<file path="config.mk">
export PLATFORM = asap7
export DESIGN_NAME = tl_ul_responder
export DESIGN_NICKNAME = d
export VERILOG_FILES = /design/src/rtl/tl_pkg.sv /design/src/rtl/tl_lane_mask.sv /design/src/rtl/tl_ul_responder.sv
export SDC_FILE = /design/constraint.sdc
export NUM_CORES = 1
export LEC_CHECK = 0
export BUFFER_PORTS_ARGS = -buffer_cell BUFx2_ASAP7_75t_R
export CELL_PAD_IN_SITES_DETAIL_PLACEMENT = 0
export CELL_PAD_IN_SITES_GLOBAL_PLACEMENT = 2
export CORE_MARGIN = 1.5
export CORE_UTILIZATION = 24
export CORNER = TC
export CTS_BUF_LIST = BUFx2_ASAP7_75t_R
export CTS_CLUSTER_DIAMETER = 15
export DETAILED_ROUTE_END_ITERATION = 7
export PLACE_DENSITY = 0.95
export RECOVER_POWER = 25
export SLEW_MARGIN = 20
export SYNTH_ARGS = -nofsm -noshare
export SYNTH_HDL_FRONTEND = slang
export SYNTH_SLANG_ARGS = --single-unit
</file>
<file path="constraint.sdc">
# times in ps, capacitances in fF
create_clock -name clk_i -period 360 [get_ports clk_i]
set_input_delay 54 -clock clk_i [delete_from_list [all_inputs] [get_ports clk_i]]
set_output_delay 54 -clock clk_i [all_outputs]
set_load 1 [all_outputs]
</file>
<file path="src/rtl/tl_pkg.sv">
// Shared TL-UL definitions: channel A/D opcodes, transfer sizes and the
// responder state encoding. The host-side channel D receiver imports the
// same opcode enums.
package tl_pkg;

  // Channel A request opcodes
  typedef enum logic [2:0] {
    A_PUT_FULL_DATA    = 3'd0,
    A_PUT_PARTIAL_DATA = 3'd1,
    A_GET              = 3'd4
  } a_opcode_e;

  // Channel D response opcodes
  typedef enum logic [2:0] {
    D_ACCESS_ACK      = 3'd0,
    D_ACCESS_ACK_DATA = 3'd1
  } d_opcode_e;

  // Transfer size, log2 of the byte count
  typedef enum logic [1:0] {
    SZ_BYTE    = 2'd0,
    SZ_HALF    = 2'd1,
    SZ_WORD    = 2'd2,
    SZ_ILLEGAL = 2'd3
  } tl_size_e;

  // Responder FSM states
  typedef enum logic [1:0] {
    ST_IDLE    = 2'd0,
    ST_RD_WAIT = 2'd1,
    ST_RESP    = 2'd2
  } resp_state_e;

  localparam int unsigned LANES = 4;

  // Response opcode follows the request class: only a Get carries data.
  // Put and unknown opcodes are answered with AccessAck.
  function automatic d_opcode_e d_opcode_for(input logic [2:0] a_op);
    d_opcode_e op;
    op = (a_op == A_GET) ? D_ACCESS_ACK_DATA : D_ACCESS_ACK;
    return op;
  endfunction

endpackage

</file>
<file path="src/rtl/tl_lane_mask.sv">
// Byte-lane mask and natural-alignment check for a TL-UL access, derived
// from the transfer size and the low two address bits. Purely combinational.
import tl_pkg::*;

module tl_lane_mask (
  input  logic [1:0] size,
  input  logic [1:0] addr,
  output logic [3:0] mask,
  output logic       aligned
);

  // Decode size/offset into the lanes touched and whether the offset is legal
  always_comb begin
    mask    = 4'b0000;
    aligned = 1'b0;
    case (size)
      SZ_BYTE: begin
        mask    = 4'b0001 << addr;
        aligned = 1'b1;
      end
      SZ_HALF: begin
        mask    = 4'b0011 << addr;
        aligned = ~addr[0];
      end
      SZ_WORD: begin
        mask    = 4'b1111;
        aligned = (addr == 2'b00);
      end
      default: begin
        // size 3 is never legal; no lanes
        mask    = 4'b0000;
        aligned = 1'b0;
      end
    endcase
  end

endmodule

</file>
<file path="src/rtl/tl_ul_responder.sv">
// Device-side TL-UL responder. Accepts one channel A request at a time,
// issues a single-cycle access to a word-wide synchronous memory and holds
// the single channel D response in registers until the host takes it.
import tl_pkg::*;

module tl_ul_responder #(
  parameter int ADDR_W = 32,
  parameter int DATA_W = 32
) (
  input  logic              clk_i,
  input  logic              rst_i,
  // channel A
  input  logic              a_valid_i,
  output logic              a_ready_o,
  input  logic [2:0]        a_opcode_i,
  input  logic [1:0]        a_size_i,
  input  logic [ADDR_W-1:0] a_address_i,
  input  logic [3:0]        a_mask_i,
  input  logic [DATA_W-1:0] a_data_i,
  // channel D
  output logic              d_valid_o,
  input  logic              d_ready_i,
  output logic [2:0]        d_opcode_o,
  output logic [1:0]        d_size_o,
  output logic [DATA_W-1:0] d_data_o,
  output logic              d_error_o,
  // memory port
  output logic              mem_req_o,
  output logic              mem_we_o,
  output logic [ADDR_W-1:0] mem_addr_o,
  output logic [3:0]        mem_wmask_o,
  output logic [DATA_W-1:0] mem_wdata_o,
  input  logic [DATA_W-1:0] mem_rdata_i
);

  resp_state_e       state_reg;
  logic [2:0]        d_opcode_reg;
  logic [1:0]        d_size_reg;
  logic [DATA_W-1:0] d_data_reg;
  logic              d_error_reg;
  logic [3:0]        rd_mask_reg;

  logic [3:0]        lane_mask;
  logic              lane_aligned;
  logic              is_put_full;
  logic              is_put_partial;
  logic              is_get;
  logic              is_put;
  logic              opcode_ok;
  logic              partial_mask_ok;
  logic              legal;
  logic              accept;
  logic [DATA_W-1:0] rdata_masked;

  tl_lane_mask u_lane_mask (
    .size    (a_size_i),
    .addr    (a_address_i[1:0]),
    .mask    (lane_mask),
    .aligned (lane_aligned)
  );

  // Request classification and legality, evaluated in the accept cycle
  always_comb begin
    is_put_full     = (a_opcode_i == A_PUT_FULL_DATA);
    is_put_partial  = (a_opcode_i == A_PUT_PARTIAL_DATA);
    is_get          = (a_opcode_i == A_GET);
    is_put          = is_put_full | is_put_partial;
    opcode_ok       = is_put | is_get;
    // A partial write must enable at least one byte and stay inside the
    // lanes implied by size and offset.
    partial_mask_ok = (a_mask_i != 4'b0000) && ((a_mask_i & ~lane_mask) == 4'b0000);
    legal           = lane_aligned && opcode_ok && (!is_put_partial || partial_mask_ok);
  end

  // Ready only in IDLE, and held low while reset is asserted
  assign a_ready_o = (state_reg == ST_IDLE) && !rst_i;
  assign accept    = a_valid_i && a_ready_o;

  // The memory strobe exists only in the accept cycle of a legal request
  always_comb begin
    mem_req_o   = accept && legal;
    mem_we_o    = mem_req_o && is_put;
    mem_wmask_o = 4'b0000;
    if (mem_we_o) begin
      mem_wmask_o = is_put_partial ? a_mask_i : lane_mask;
    end
  end

  assign mem_addr_o  = {a_address_i[ADDR_W-1:2], 2'b00};
  assign mem_wdata_o = a_data_i;

  // Read data keeps its lane position; bytes outside the access are zeroed
  generate
    for (genvar gi = 0; gi < LANES; gi++) begin : g_rd_lane
      assign rdata_masked[gi*8 +: 8] = rd_mask_reg[gi] ? mem_rdata_i[gi*8 +: 8] : 8'h00;
    end
  endgenerate

  // Responder FSM with registered channel D fields
  always_ff @(posedge clk_i) begin
    if (rst_i) begin
      state_reg    <= ST_IDLE;
      d_opcode_reg <= 3'd0;
      d_size_reg   <= 2'd0;
      d_data_reg   <= '0;
      d_error_reg  <= 1'b0;
      rd_mask_reg  <= 4'b0000;
    end else begin
      case (state_reg)
        ST_IDLE: begin
          if (accept) begin
            d_opcode_reg <= d_opcode_for(a_opcode_i);
            d_size_reg   <= a_size_i;
            d_data_reg   <= '0;
            d_error_reg  <= ~legal;
            rd_mask_reg  <= lane_mask;
            state_reg    <= (legal && is_get) ? ST_RD_WAIT : ST_RESP;
          end
        end
        ST_RD_WAIT: begin
          d_data_reg <= rdata_masked;
          state_reg  <= ST_RESP;
        end
        ST_RESP: begin
          if (d_ready_i) begin
            state_reg <= ST_IDLE;
          end
        end
        default: begin
          state_reg <= ST_IDLE;
        end
      endcase
    end
  end

  assign d_valid_o  = (state_reg == ST_RESP);
  assign d_opcode_o = d_opcode_reg;
  assign d_size_o   = d_size_reg;
  assign d_data_o   = d_data_reg;
  assign d_error_o  = d_error_reg;

endmodule
</file>
==> flow_summary_export.csv <==
group,metric,value,unit
pwr,p_clk_share,25.9,%
logic_synthesis,yosys.area_share.simple,14.2,%
drt,drt-pass1-iter-count,2,
worst_setup_path,critPathRequiredTime,306,ps
clock_tree,clk_pin_slew_worst_paths,39,ps
job,maxCapViolCount,0,
placed_design,place_congestion,0.539,
placed_design,dpl.cell_count,386,
drt,dr_wl_m4,82,um
pwr,power_switching_share,27.0,%
drt,dr.first_iter.drc_count,33,
worst_setup_path,path_max_fanout,7,
pwr,p_seq_share,58.3,%
logic_synthesis,yosysWarnings,1,
logic_synthesis,synthAdderAreaFrac,0,%
layout,largest_register_ffs,32,
drt,drc,0,
layout,syn_to_final_growth,11.2,%
worst_setup_path,r2r_cells,4,
floorplanning,pin_count,219,
logic_synthesis,synth_cell_type_count,30,
logic_synthesis,synth_comb_area_leader,"buffers and inverters",
drt,wl,730,um
timing,period_needed,342,ps
layout,fin_cells,394,
timing,final_max_slew_viol_count,0,
floorplanning,num_rows,43,
clock_tree,cts.path.max_buffers,2,
worst_setup_path,cp.arrival,288,ps
clock_tree,htreeDepth,2,
clock_tree,cts.repair.resized,0,
layout,num_antenna_cells,0,
min_path,whs_endpoint,"d_data_o[0]",
worst_setup_path,reg2reg_slack,95,ps
worst_setup_path,end_kind,"output pin",
floorplanning,die_x,14.8,um
clock_tree,cts_hold_buf,0,
logic_synthesis,netlist_instances,282,
worst_setup_path,cp-start-kind,"register",
drt,m3WireLength,286,um
logic_synthesis,synth-seq-area-share,36.4,%
floorplanning,core,137,um^2
logic_synthesis,syn_area,33.7,um^2
logic_synthesis,synthXorXnorAreaFrac,0,%
pwr,power,242,uW
timing,setup_tns,0,ps
logic_synthesis,synth_compound_area_share,24.6,%
min_path,hold_depth,2,
drt,detail-route-antenna-nets,0,
floorplanning,die-area,220,um^2
worst_setup_path,rr_startpoint,"state_reg[1]",
clock_tree,post-cts-setup-buffers,0,
clock_tree,clock-root-buffer,"BUFx2",
timing,worst_slew_pin_slew,75.2,ps
worst_setup_path,timing.rr.end,"d_data_o[24]",
layout,nets,416,
pwr,leakage,0.0338,uW
clock_tree,numCtsBuffers,5,
timing,setup_viol,0,
layout,utilization,27.3,%
global_routing,grt_start_max_net_pins,32,
global_routing,grt_overflow,0,
timing,finalHoldViolations,0,
global_routing,grtUsageTotal,3.88,%
pwr,peakVddDrop,1300,uV
logic_synthesis,synth.ff_latch_count,42,
min_path,worstHoldStart,"mem_rdata_i[0]",
min_path,hold_path.class,"in2reg",
pwr,power.density,6470,nW/um^2
pwr,internal-power,177,uW
global_routing,grt_pass1_vias,2202,
pwr,p_switching,65.3,uW
clock_tree,clk_latency,55,ps
clock_tree,clock_sinks,42,
timing,rsz0062_at_grt,"no",
worst_setup_path,worst-setup-path-type,"reg2out",
placed_design,portBuffers,90,
timing,relSlewSlack,76.5,%
floorplanning,die_h,14.8,um
drt,via_count,2354,
drt,via_per_inst,5.97,
timing,whs,11.0,ps
logic_synthesis,ys.flop_type,"DFFHQNx1",
floorplanning,initial_core_util,24.5,%
status,status,"finished, final reports clean",
logic_synthesis,synth_area_per_cell,0.119,um^2
clock_tree,cts_tree,"built",
global_routing,grt_first_pass_wirelength,1130,um
timing,min_period_over_period,94.9,%
placed_design,hpwlAfterDp,595,um
drt,wirelength_m2,294,um
drt,drt-wirelength-per-cell,1.85,um
pwr,pwr-share-comb,15.8,%
layout,drive_gt1_share,54.2,%
timing,fmax,2.93,GHz
logic_synthesis,async_flop_share,0,%
timing,fin_skew,5.52,ps
## layer usage
| layer | part of all wire [%] | vias to the layer above | track usage (%) |
|---|---|---|---|
| M1 | - | 902 | - |
| M2 | 40 | 1128 | 8.35 |
| M3 | 39 | 159 | 6.43 |
| M4 | 11 | 131 | 2.23 |
| M5 | 8.4 | 34 | 1.91 |
| M6 | 0.82 | 0 | 0.558 |
| M7 | 0 | - | 0 |
## cells in the final DEF (no fill, tap or decap), types with 7 or more instances in the layout
cell,synthesis,routed
NAND2x1,8,8
AO21x1,7,7
AND3x1,10,10
DFFHQNx1,42,42
INVx1,50,50
BUFx2,67,96
AO22x2,31,31
OA211x2,8,8
OA21x2,9,9
## cell usage after synthesis, types with 2 or more instances
cell / number / area share [%]
OA211x2: 8 / 2.8
DFFHQNx1: 42 / 36
NAND2x2: 2 / 0.87
AO22x2: 31 / 13
AO21x1: 7 / 1.8
AND3x1: 10 / 2.6
NOR2x1: 6 / 1.6
AND4x1: 2 / 0.61
OR4x1: 3 / 0.91
INVx1: 50 / 6.5
AND2x2: 4 / 1.0
AND3x4: 2 / 1.2
INVx2: 2 / 0.35
BUFx6f: 7 / 3.0
OAI21x1: 4 / 1.4
OA21x2: 9 / 2.7
BUFx2: 67 / 15
AND3x2: 6 / 1.8
NAND2x1: 8 / 2.1
OR3x1: 2 / 0.52
## cells by family after synthesis
family,after synthesis
buffers and inverters,127
DFF,42
AOI/OAI and AO/OA,64
and+or+nand+nor,48
other,1
## cell type report
cell class	instances	area [um^2]
clock buffer	6	0.437
clock inverter	2	0.117
fill	622	99.9
inverter	52	2.30
multi-input combinational	112	13.1
sequential	42	12.2
tap	86	2.51
tie	4	0.175
timing repair buffer	90	6.56
## per-stage QoR
| stage | setup slack [ps] | cell area (um^2) |
|---|---|---|
| floorplan | 108 | 33.8 |
| global placement | 61.3 | 36.9 |
| detailed placement | 57.9 | 36.9 |
| CTS | 14.8 | 37.4 |
| global route | 4.12 | 37.4 |
| finish | 18.3 | 37.4 |
## power by group through the flow
| stage | Combinational (uW) | Clock [uW] | Sequential, uW |
|---|---|---|---|
| floorplan | 41.6 | 0 | 148 |
| global placement | 38.2 | 0 | 148 |
| detailed placement | 38.3 | 0 | 148 |
| CTS | 38.7 | 65.5 | 141 |
| global route | 40.6 | 69.5 | 141 |
| finish | 38.2 | 62.7 | 141 |
## worst max path at each step
stage | endpoint | from | slack (ps) | cells after the start
after global routing | mem_wmask_o[0] | state_reg[0] | 4 | 5
after detailed placement | mem_wmask_o[2] | rst_i | 58 | 7
after floorplan | mem_wmask_o[0] | a_size_i[1] | 108 | 6
after CTS | mem_wmask_o[2] | state_reg[0] | 15 | 5
final | mem_wmask_o[0] | state_reg[0] | 18 | 5
after global placement | mem_wmask_o[3] | rst_i | 61 | 7
## worst max-delay path, stage by stage (launching register included)
cell	delay (ps)
DFFHQNx1	76
AND3x1	46
AND2x4	32
AND3x4	30
AND3x2	28
BUFx2	19
Note: power is estimated with default switching activity, not from simulation.
